--- src/rtl/miter_mon_pkg.sv ---
// miter_mon_pkg: shared state encoding and saturating increment for the miter mismatch monitor
package miter_mon_pkg;
  localparam int STATE_W = 2;
  typedef enum logic [STATE_W-1:0] {IDLE = 2'd0, SETTLE = 2'd1, CHECK = 2'd2, FAILED = 2'd3} mon_state_e;
  function automatic logic [63:0] sat_inc(input logic [63:0] v, input int w);
    logic [63:0] max;
    max = (w >= 64) ? '1 : (64'd1 << w) - 64'd1;
    return (v >= max) ? v : v + 64'd1;
  endfunction
endpackage

--- src/rtl/miter_mon_trace_ring.sv ---
// miter_mon_trace_ring: ring of the most recent failing diffs, oldest entry overwritten on wrap
module miter_mon_trace_ring #(
  parameter int WIDTH = 1,
  parameter int DEPTH = 8
) (
  input  logic                     clk,
  input  logic                     rst,
  input  logic                     clr,
  input  logic                     we,
  input  logic [WIDTH-1:0]         wdata,
  input  logic [$clog2(DEPTH)-1:0] rd_idx,
  output logic [WIDTH-1:0]         rd_data
);
  localparam int AW = $clog2(DEPTH);
  logic [WIDTH-1:0] mem [DEPTH];
  logic [AW-1:0] wp;
  always_ff @(posedge clk) begin
    if (rst || clr) begin
      wp <= '0;
      for (int i = 0; i < DEPTH; i++) mem[i] <= '0;
    end else if (we) begin
      mem[wp] <= wdata;
      wp <= wp + AW'(1);
    end
  end
  assign rd_data = mem[rd_idx];
endmodule

--- src/rtl/miter_mismatch_monitor.sv ---
// miter_mismatch_monitor: care-masked gold/gate compare with settle window, sticky fail and first-failure snapshot
// Optional failing-diff trace ring enabled by defining MITER_MON_TRACE_EN.
module miter_mismatch_monitor
  import miter_mon_pkg::*;
#(
  parameter int WIDTH       = 1,
  parameter int CNT_W       = 16,
  parameter int SETTLE      = 4,
  parameter int TRACE_DEPTH = 8
) (
  input  logic               clk,
  input  logic               rst,
  input  logic               arm,
  input  logic               clear,
  input  logic               in_valid,
  input  logic [WIDTH-1:0]   po_gold,
  input  logic [WIDTH-1:0]   po_gate,
  input  logic [WIDTH-1:0]   care,
  output logic [STATE_W-1:0] state,
  output logic               fail,
  output logic [CNT_W-1:0]   mismatch_cnt,
  output logic [CNT_W-1:0]   first_cycle,
  output logic [WIDTH-1:0]   first_diff
`ifdef MITER_MON_TRACE_EN
  ,
  input  logic [$clog2(TRACE_DEPTH)-1:0] trace_rd_idx,
  output logic [WIDTH-1:0]               trace_rd_data
`endif
);
  mon_state_e st;
  logic [7:0] settle_cnt;
  logic [CNT_W-1:0] idx;
  logic [WIDTH-1:0] diff;
  logic cmp, hit;
  assign diff = (po_gold ^ po_gate) & care;
  // arm and clear both pre-empt the sample presented with them
  assign cmp = in_valid && !clear && !arm && (st == CHECK || st == FAILED);
  assign hit = cmp && (diff != '0);
  assign state = st;
  always_ff @(posedge clk) begin
    if (rst || clear) begin
      st <= IDLE;
      fail <= 1'b0;
      mismatch_cnt <= '0;
      first_cycle <= '0;
      first_diff <= '0;
      settle_cnt <= '0;
      idx <= '0;
    end else if (arm) begin
      st <= (SETTLE == 0) ? CHECK : miter_mon_pkg::SETTLE;
      mismatch_cnt <= '0;
      first_cycle <= '0;
      first_diff <= '0;
      settle_cnt <= '0;
      idx <= '0;
    end else if (in_valid) begin
      if (st == miter_mon_pkg::SETTLE) begin
        settle_cnt <= settle_cnt + 8'd1;
        if (settle_cnt == 8'(SETTLE - 1)) st <= CHECK;
      end
      if (cmp) idx <= CNT_W'(sat_inc(64'(idx), CNT_W));
      if (hit) begin
        fail <= 1'b1;
        mismatch_cnt <= CNT_W'(sat_inc(64'(mismatch_cnt), CNT_W));
        if (st == CHECK) begin
          st <= FAILED;
          first_cycle <= idx;
          first_diff <= diff;
        end
      end
    end
  end
`ifdef MITER_MON_TRACE_EN
  miter_mon_trace_ring #(.WIDTH(WIDTH), .DEPTH(TRACE_DEPTH)) u_trace (
    .clk(clk),
    .rst(rst),
    .clr(clear),
    .we(hit),
    .wdata(diff),
    .rd_idx(trace_rd_idx),
    .rd_data(trace_rd_data)
  );
`endif
endmodule

--- config.mk ---
export PLATFORM = ihp-sg13g2
export DESIGN_NAME = miter_mismatch_monitor
export DESIGN_NICKNAME = d
export VERILOG_FILES = /design/src/rtl/miter_mon_pkg.sv /design/src/rtl/miter_mon_trace_ring.sv /design/src/rtl/miter_mismatch_monitor.sv
export SDC_FILE = /design/constraint.sdc
export NUM_CORES = 1
export LEC_CHECK = 0
export BUFFER_PORTS_ARGS = -buffer_cell sg13g2_buf_1
export CAP_MARGIN = 5
export CORE_MARGIN = 20
export CORE_UTILIZATION = 35
export CTS_CLUSTER_SIZE = 7
export DETAILED_ROUTE_END_ITERATION = 7
export GPL_TIMING_DRIVEN = 0
export SLEW_MARGIN = 15
export SYNTH_ARGS = -nofsm -noshare
export SYNTH_HDL_FRONTEND = slang
export SYNTH_HIERARCHICAL = 1
export SYNTH_SLANG_ARGS = --single-unit
--- constraint.sdc ---
create_clock -name clk -period 0.9 [get_ports clk]
set_input_delay 0.18 -clock clk [delete_from_list [all_inputs] [get_ports clk]]
set_output_delay 0.18 -clock clk [all_outputs]
set_load 0.01 [all_outputs]
==> metrics.yaml, run 1 <==
cp_max_fo: 8
power_frac_comb: 0.017
vias: 2844
cts.sinks: 60
cp-startpoint: "idx[4]"
drv_fanout: 1
synth_common_cells: "dfrbpq_1 (60), nor2_1 (42), a21oi_1 (35)"
htree_levels: 4
rsz0062_at_grt: "true"
period_share: 1.29
swShare: 0.150
synth_most_common_cell: "dfrbpq_1"
clkSlewWorstSetupHoldPaths_ns: 0.03
row_count: 32
crit_path_end_kind: "flip-flop"
core_mm2: 0.0150
cts_root_buffer: "buf_4"
max_freq_mhz: 859
path_class: "flip-flop to flip-flop"
critPathSlowestCell: "dfrbpq_2"
track_usage: 0.0607
cts_tree: "done"
drt-initial-drc-count: 189
run_status: "complete, but fails checks"
cts_made_buffers: 17
netlist_instances: 319
place_hpwl_um: 8000
drtAntennaViolNets: 0
power_density_mw_per_mm2: 742
maxSlewHeadroom: 0.835
fill_cells: 830
tns_ns: -10.74
nNetsFinal: 523
yosysSeqAreaShare: 0.546
whs_ns: 0.0784
grt.overflow.total: 0
syn_area_per_cell_um2: 16.9
antenna_found_initial: 0
clk_latency_ns: 0.34
worst_slew_pin_slew_ns: 0.414
pre_cts_ws_ns: -0.699
switchingPower_uw: 907
violations: "max-fanout violations, negative setup slack"
synth_area_mm2: 0.00538
start_util: 0.359
cts_hold_buf: 0
synth_ff_type: "dfrbpq_1"
dieHeight_um: 164
synth_cell_type_count: 29
cts_buffer_depth: 2
place_area_mm2: 0.00646
yosys_warnings: 3
finalHoldViolCount: 0
timing.rr.start: "idx[4]"
grt_pass1_vias: 2776
drc: 0
grt_max_degree: 17
yosysTopAreaCell: "dfrbpq_1"
die_area_mm2: 0.0269
syn2layout_area_growth_pct: 51.0
p_leak_uw: 0.480
arrival_ns: 1.37
finalSetupViolCount: 60
min_period_ns: 1.16
skew_ns: 0.0123
via_per_inst: 5.39
cp-start-kind: "flip-flop"
max-cap-violations: 0
drt_first_pass_iters: 4
synth_top_area_frac: 0.546
antenna_cells: 0
synth_area_leaders: "dfrbpq_1 (55%), a21oi_1 (5.9%), nor2_1 (5.7%)"
die_w_um: 164
grt_pass1_wl_um: 18100
ys_ff_latch: 60
cp.required_ns: 1.11
crit_chain: "and4_1, nand4_1, buf_4, buf_16, nor3_2, and3_1, nor3_1"
io_buffers: 43
drive_gt1_frac: 0.280
p_clk_frac: 0.384
pwr-share-seq: 0.599
num_io_pins: 44
finalWorstSetupSlack_ns: -0.265
hp-start: "rst"
wl_per_cell_um: 23.1
slew_viol_final: 0
p_int_uw: 5130
min_path_type: "primary input to flip-flop"
wl_um: 12200
fin_area_mm2: 0.00813
n_tap_cell: 0
max_stage_delay_ns: 0.19
ir_worst_vdd_mv: 11.1
gp_congestion: 0.477
sequential cells by signal, summed over array words and instances, names as in the netlist:
register	flops
first_cycle	16
idx	16
mismatch_cnt	16
settle_cnt	8
state	2
fail	1
first_diff	1
per-stage QoR:
step                total power (uW)  std cells   util
CTS                             6060        506  0.511
global placement                3730        421  0.425
finish                          6030        528  0.543
floorplan                       3710        378      -
global route                    6210        528  0.543
detailed placement              3740        434  0.431
cell type report:
type / instances / area [um^2] / share of cell area
tie: 60 / 435 / 0.0536
timing repair buffer: 118 / 1380 / 0.169
multi-input combinational: 230 / 2520 / 0.310
clock buffer: 28 / 472 / 0.0580
sequential: 60 / 2990 / 0.368
clock inverter: 4 / 21.8 / 0.00268
inverter: 13 / 70.8 / 0.00870
buffer: 15 / 240 / 0.0295
layout by cell type (no fill, tap or decap), drive strengths merged:
cell | netlist | layout
buf | 15 | 161
tiehi | 1 | 60
dfrbpq | 60 | 60
nor2 | 44 | 44
a21oi | 35 | 35
nand2 | 26 | 26
o21ai | 25 | 25
nor3 | 23 | 23
inv | 13 | 17
xnor2 | 16 | 16
nand4 | 10 | 10
nor4 | 8 | 8
nand3 | 8 | 8
and3 | 7 | 7
nor2b | 7 | 7
and4 | 5 | 5
xor2 | 5 | 5
and2 | 5 | 5
or2 | 3 | 3
nand3b | 2 | 2
nand2b | 1 | 1
layer usage:
layer   routed length [um]  track usage  vias to the layer above
Metal1                   -            -                     1496
Metal2                6870        0.167                     1245
Metal3                4590       0.0851                       99
Metal4                 725      0.00103                        4
Metal5                  35            0                        -
logic make-up (layout without fill, tap and decap cells):
kind of cell	Yosys count	count (layout)	synth area share
DFF	60	60	0.546
xor gates and xnor gates	21	21	0.0566
other	1	60	0.00135
AOI/OAI and AO/OA	60	60	0.101
and+or+nand+nor	149	149	0.254
buffers and inverters	28	178	0.0404
repair_timing:
action / 4_1_cts / 5_1_grt
gates resized for setup: 63 / 52
setup buffers: 40 / 27
hold endpoints to repair: 0 / 0
endpoints found under the setup margin: 58 / 72
pin swaps: 34 / 29
power groups by stage:
| stage | clock network [uW] | registers (uW) | logic, uW |
|---|---|---|---|
| finish | 2320 | 3620 | 102 |
| global route | 2480 | 3610 | 117 |
| CTS | 2360 | 3610 | 94.0 |
| detailed placement | 0 | 3650 | 90.2 |
| global placement | 0 | 3650 | 83.6 |
| floorplan | 0 | 3650 | 55.5 |
worst paths after layout:
check / to / slack (ns) / depth (start not counted)
setup / recovery: idx[14] / -0.26 / 7
hold reg to reg: fail / 0.30 / 2
setup reg to reg: idx[14] / -0.26 / 7
hold / removal: state[0] / 0.08 / 3
worst max-delay path: cells and delay by family (launching register included):
family,cells,cell delay (ns)
buffers and inverters,2,0.20
DFF,1,0.19
and+or+nand+nor,5,0.64
No activity file was read; power rests on OpenSTA's default activity.
==> run 2, diff against run 1 <==
--- a/config.mk
+++ b/config.mk
@@ -5,7 +5,7 @@
 export SDC_FILE = /design/constraint.sdc
 export NUM_CORES = 1
 export LEC_CHECK = 0
-export BUFFER_PORTS_ARGS = -buffer_cell sg13g2_buf_1
+export BUFFER_PORTS_ARGS = -buffer_cell sg13g2_buf_4
 export CAP_MARGIN = 5
 export CORE_MARGIN = 20
 export CORE_UTILIZATION = 35
@@ -15,5 +15,4 @@
 export SLEW_MARGIN = 15
 export SYNTH_ARGS = -nofsm -noshare
 export SYNTH_HDL_FRONTEND = slang
-export SYNTH_HIERARCHICAL = 1
 export SYNTH_SLANG_ARGS = --single-unit
==> metrics.yaml, run 2 <==
min_period_ns: 1.14
synth_common_cells: "dfrbpq_1 (60), nor2_1 (42), a21oi_1 (35)"
reg2reg_slack_ns: -0.24
cp_max_fo: 8
nNetsFinal: 530
period_share: 1.27
syn_area_per_cell_um2: 16.9
synth_area_leaders: "dfrbpq_1 (55%), a21oi_1 (5.9%), nor2_1 (5.7%)"
htree_levels: 4
ff2ff_path_depth: 9
core_mm2: 0.0150
r2r-end: "mismatch_cnt[7]"
wl_per_cell_um: 22.4
fill_cells: 810
cts.sinks: 60
whs_ns: 0.0705
gp_congestion: 0.477
rsz0062_at_grt: "true"
finalWorstSetupSlack_ns: -0.244
synth_ff_type: "dfrbpq_1"
ys_ff_latch: 60
final_common_cell: "buf_1"
drt-initial-drc-count: 109
yosysTopAreaCell: "dfrbpq_1"
routed.top_layer: "Metal4"
max_stage_delay_ns: 0.18
path_delay_family: "buffers and inverters"
yosys_warnings: 1
hold_path_end: "state[0]"
min_path_cells: 3
drt_first_pass_iters: 4
slew_viol_final: 0
dieHeight_um: 164
syn2layout_area_growth_pct: 58.2
wl_metal2_um: 6970
finalHoldViolCount: 0
drive_gt1_frac: 0.352
metal3WireLength_um: 4710
cts_made_buffers: 17
vias: 2807
antenna_cells: 0
num_io_pins: 44
skew_ns: 0.00975
crit_path_end_kind: "flip-flop"
antenna_found_initial: 0
synth_top_area_frac: 0.546
violations: "max-fanout violations, negative setup slack"
n_tap_cell: 0
via_per_inst: 5.26
max-cap-violations: 0
p_leak_uw: 0.468
drv_fanout: 1
crit_chain: "and2_2, nand4_1, buf_4, buf_4, buf_8, buf_16, buf_16, nor4_2, nor3_1"
crit_cells: 9
maxSlewHeadroom: 0.802
wl_um: 12000
critPathSlowestCell: "dfrbpq_2"
cts_buffer_depth: 2
run_status: "complete, but fails checks"
netlist_instances: 319
drtAntennaViolNets: 0
hp-start: "arm"
cts_tree: "done"
max_freq_mhz: 874
grt_max_degree: 17
clkSlewWorstSetupHoldPaths_ns: 0.03
finalSetupViolCount: 58
clk_latency_ns: 0.34
min_path_type: "primary input to flip-flop"
die_w_um: 164
wl_metal4_um: 290
grt_pass1_wl_um: 18100
cts_root_buffer: "buf_4"
start_util: 0.359
path_buf_inv: 5
final_cell_mix: "buf_1 (63), tiehi (60), buf_4 (40), buf_8 (38)"
synth_most_common_cell: "dfrbpq_1"
track_usage: 0.0604
synth_area_mm2: 0.00538
power_density_mw_per_mm2: 708
cp-start-kind: "flip-flop"
ir_worst_vdd_mv: 8.77
cts_hold_buf: 0
grt.overflow.total: 0
multi_input_area_mm2: 0.00246
synth_cell_type_count: 29
path_class: "flip-flop to flip-flop"
drc: 0
place_hpwl_um: 7910
timing.rr.start: "state[1]"
yosysSeqAreaShare: 0.546
io_buffers: 43
die_area_mm2: 0.0269
cp.required_ns: 1.11
seqCellArea_mm2: 0.00300
grt_pass1_vias: 2908
row_count: 32
worst_slew_pin_slew_ns: 0.496
reg.largest.list: "first_cycle: 16 flops, idx: 16 flops, mismatch_cnt: 16 flops"
final_core_util: 0.569
arrival_ns: 1.35
==> run 2: worst max-delay path by stage <==
stage | start | endpoint | slack, ns
final | state[1] | mismatch_cnt[7] | -0.24
after global routing | state[1] | first_cycle[8] | -0.28
after CTS | state[1] | first_cycle[12] | -0.19
after detailed placement | po_gate | first_cycle[10] | -0.68
after global placement | po_gold | first_cycle[12] | -0.33
after floorplan | idx[10] | idx[1] | -0.12
==> run 2: power breakdown <==
part / total (uW) / switching (uW) / internal, uW
sequential: 3620 / 1.70 / 3620
combinational: 115 / 79.3 / 35.2
clock: 2300 / 827 / 1480
==> run 2: cell families after synthesis <==
| logic type | share of synthesized area |
|---|---|
| AO/OA/AOI/OAI | 0.101 |
| AND/OR/NAND/NOR | 0.254 |
| flip-flops | 0.546 |
| XOR/XNOR | 0.0566 |
| buffers and inverters | 0.0404 |
| other | 0.00135 |
==> run 2: layer usage <==
metal / track usage / vias up
Metal5: 0 / -
Metal4: 0.00342 / 0
Metal3: 0.0904 / 65
Metal2: 0.156 / 1235
Metal1: - / 1507
==> run 2: final cells by class <==
cell class              count  area share
flip-flops and latches     60       0.352
multi-input cells         230       0.288
repair buffers            125       0.212
clock buffers              27      0.0545
tie cells                  60      0.0511
plain buffers              15      0.0311
inverters                  13     0.00831
clock inverters             4     0.00256
==> run 2: stage by stage <==
step	instances	setup slack, ns	cell area, um^2	setup TNS [ns]	power, uW
6_report	534	-0.244	8520	-9.15	6040
5_1_grt	534	-0.275	8520	-12.47	6220
4_1_cts	512	-0.189	8090	-7.07	6070
3_5_place_dp	434	-0.677	6770	-21.00	3750
3_3_place_gp	421	-0.330	6680	-12.76	3740
2_1_floorplan	378	-0.122	6050	-2.81	3710
==> run 2: worst register-to-register path, stage delays in order, from the launching register on <==
cell and delay, ns:
dfrbpq_2 0.18, and2_2 0.10, nand4_1 0.10, buf_4 0.13, buf_4 0.08, buf_8 0.08, buf_16 0.08, buf_16 0.08
nor4_2 0.13, nor3_1 0.06
==> run 2: repair_timing <==
action	in CTS	in global routing
cloned	0	0
gates resized for setup	72	42
setup buffers	47	24
pin swaps	50	34
endpoints found under the setup margin	59	76
==> run 3, diff against run 2 <==
--- a/config.mk
+++ b/config.mk
@@ -5,6 +5,7 @@
 export SDC_FILE = /design/constraint.sdc
 export NUM_CORES = 1
 export LEC_CHECK = 0
+export ABC_AREA = 1
 export BUFFER_PORTS_ARGS = -buffer_cell sg13g2_buf_4
 export CAP_MARGIN = 5
 export CORE_MARGIN = 20
@@ -15,4 +16,5 @@
 export SLEW_MARGIN = 15
 export SYNTH_ARGS = -nofsm -noshare
 export SYNTH_HDL_FRONTEND = slang
+export SYNTH_HIERARCHICAL = 1
 export SYNTH_SLANG_ARGS = --single-unit
==> metrics.yaml, run 3 <==
cts_tree: "done"
r2r-end: "mismatch_cnt[10]"
cts_made_buffers: 17
drt_first_pass_iters: 4
min_path_type: "primary input to flip-flop"
hp-start: "arm"
violations: "max-fanout violations, negative setup slack"
die_w_um: 165
antenna_found_initial: 0
synth_top_area_frac: 0.539
cts_buffer_depth: 2
synth_common_cells: "dfrbpq_1 (60), inv_1 (44), a21oi_1 (39)"
num_io_pins: 44
maxSlewHeadroom: 0.894
clk_latency_ns: 0.33
cts_hold_buf: 0
nNetsFinal: 562
yosys_warnings: 3
hold_path_end: "state[0]"
via_per_inst: 5.02
min_path_cells: 3
final_cell_mix: "buf_1 (66), tiehi (60), buf_4 (45), dfrbpq_1 (45), inv_1 (40)"
drv_fanout: 1
min_period_ns: 1.57
cts.sinks: 60
max_stage_delay_ns: 0.19
crit_path_end_kind: "flip-flop"
gp_congestion: 0.509
synth_ff_type: "dfrbpq_1"
arrival_ns: 1.77
row_count: 32
run_status: "complete, but fails checks"
grt.overflow.total: 0
antenna_cells: 0
synth_most_common_cell: "dfrbpq_1"
yosysSeqAreaShare: 0.539
ff2ff_path_depth: 13
wl_per_cell_um: 21.0
drive_gt1_frac: 0.380
max-cap-violations: 0
cp-startpoint: "mismatch_cnt[3]"
core_mm2: 0.0150
n_tap_cell: 0
grt_pass1_vias: 2886
drc: 0
dp_cells: 458
track_usage: 0.0593
reg.largest.list: "first_cycle: 16 flops, idx: 16 flops, mismatch_cnt: 16 flops"
max_freq_mhz: 637
die_area_mm2: 0.0272
grt_pass1_wl_um: 17900
timing.rr.start: "mismatch_cnt[3]"
synth_area_mm2: 0.00545
cts_root_buffer: "buf_4"
p_leak_uw: 0.467
finalSetupViolCount: 58
critPathSlowestCell: "dfrbpq_2"
place_hpwl_um: 7570
crit_chain: "inv_1, nor3_2, nand4_1, nor3_2, nand4_1, buf_2, nor3_2, nand3_1, buf_4, nand2_2, buf_8, nand2_2, a21oi_2"
wl_um: 11800
grt_max_degree: 17
netlist_instances: 342
ys_ff_latch: 60
fin_cells: 563
reg2reg_slack_ns: -0.67
finalHoldViolCount: 0
worst_slew_pin_slew_ns: 0.265
skew_ns: 0.00491
period_share: 1.74
clkSlewWorstSetupHoldPaths_ns: 0.03
drt-initial-drc-count: 135
vias: 2828
cp-start-kind: "flip-flop"
rsz0062_at_grt: "true"
start_util: 0.362
synth_area_leaders: "dfrbpq_1 (54%), a21oi_1 (6.5%), o21ai_1 (4.5%)"
slew_viol_final: 0
io_buffers: 43
path_class: "flip-flop to flip-flop"
power_density_mw_per_mm2: 697
cp.required_ns: 1.10
crit_top_cell: "nor3_2"
final_common_cell: "buf_1"
tns_ns: -24.00
drtAntennaViolNets: 0
yosysTopAreaCell: "dfrbpq_1"
ir_worst_vdd_mv: 11.9
synth_cell_type_count: 30
finalWorstSetupSlack_ns: -0.669
htree_levels: 4
cp_max_fo: 4
syn_area_per_cell_um2: 15.9
syn2layout_area_growth_pct: 58.4
final_core_util: 0.574
dieHeight_um: 165
-- run 3: cell types whose count changed in the layout (fill, tap and decap cells not counted), sizes merged, moves of 5 or more --
cell   delta
nand3    +17
and4      -5
nor4      -5
a21oi     +7
xor2      -5
nand4     -6
inv      +33
nand2     +9
and3      -5
nor3     -12
-- run 3: routing by layer --
metal,vias to the layer above,wire (um),global-route usage
Metal1,1544,-,-
Metal2,1218,6560,0.151
Metal3,66,4830,0.0932
Metal4,0,408,0
Metal5,-,0,0
-- run 3: power by group --
group,total (uW),switching (uW),internal [uW]
logic,138,87.4,50.1
registers,3610,1.49,3610
clock network,2270,829,1440
total,6020,917,5100
-- run 3: cells by family (layout without fill, tap and decap cells) --
group / Yosys count / after routing / share of synthesized area
xor gates and xnor gates: 12 / 12 / 0.0320
AOI/OAI and AO/OA: 71 / 71 / 0.122
buffers and inverters: 59 / 221 / 0.0749
other: 1 / 60 / 0.00133
and+or+nand+nor: 139 / 139 / 0.230
DFF: 60 / 60 / 0.539
-- run 3: through the flow --
stage / cell area, um^2 / power, uW / hold slack, ns / setup WS, ns
6_report: 8630 / 6020 / 0.0503 / -0.669
5_1_grt: 8630 / 6200 / 0.00920 / -0.813
4_1_cts: 8180 / 6050 / 0.0496 / -0.754
3_5_place_dp: 6780 / 3760 / 0.281 / -1.29
3_3_place_gp: 6680 / 3760 / 0.280 / -0.994
2_1_floorplan: 6060 / 3720 / 0.263 / -0.738
-- run 3: area by class of cell --
class	instances	area (um^2)
plain buffers	12	227
flip-flops and latches	60	2970
clock inverters	4	21.8
tie cells	60	435
repair buffers	135	1860
fillers	805	6400
inverters	46	312
multi-input cells	222	2370
clock buffers	24	443
-- run 3: worst max-delay path by stage --
stage | to | slack [ns]
after floorplan | mismatch_cnt[9] | -0.74
after global placement | mismatch_cnt[6] | -0.99
after detailed placement | mismatch_cnt[7] | -1.29
after CTS | mismatch_cnt[11] | -0.75
after global routing | mismatch_cnt[7] | -0.81
final | mismatch_cnt[10] | -0.67
-- run 3: critical path, delay by kind of cell (launching register included) --
| family | cells | cell delay, ns |
|---|---|---|
| compound gates | 1 | 0.07 |
| buf+inv | 4 | 0.36 |
| flops | 1 | 0.19 |
| simple gates | 8 | 0.82 |
-- run 3: timing repair --
action / in CTS / in global routing
endpoints found under the hold margin: 0 / 0
setup buffers: 77 / 29
gates cloned: 0 / 0
gates resized for setup: 60 / 70
setup endpoints to repair: 57 / 67
pin swaps: 31 / 32
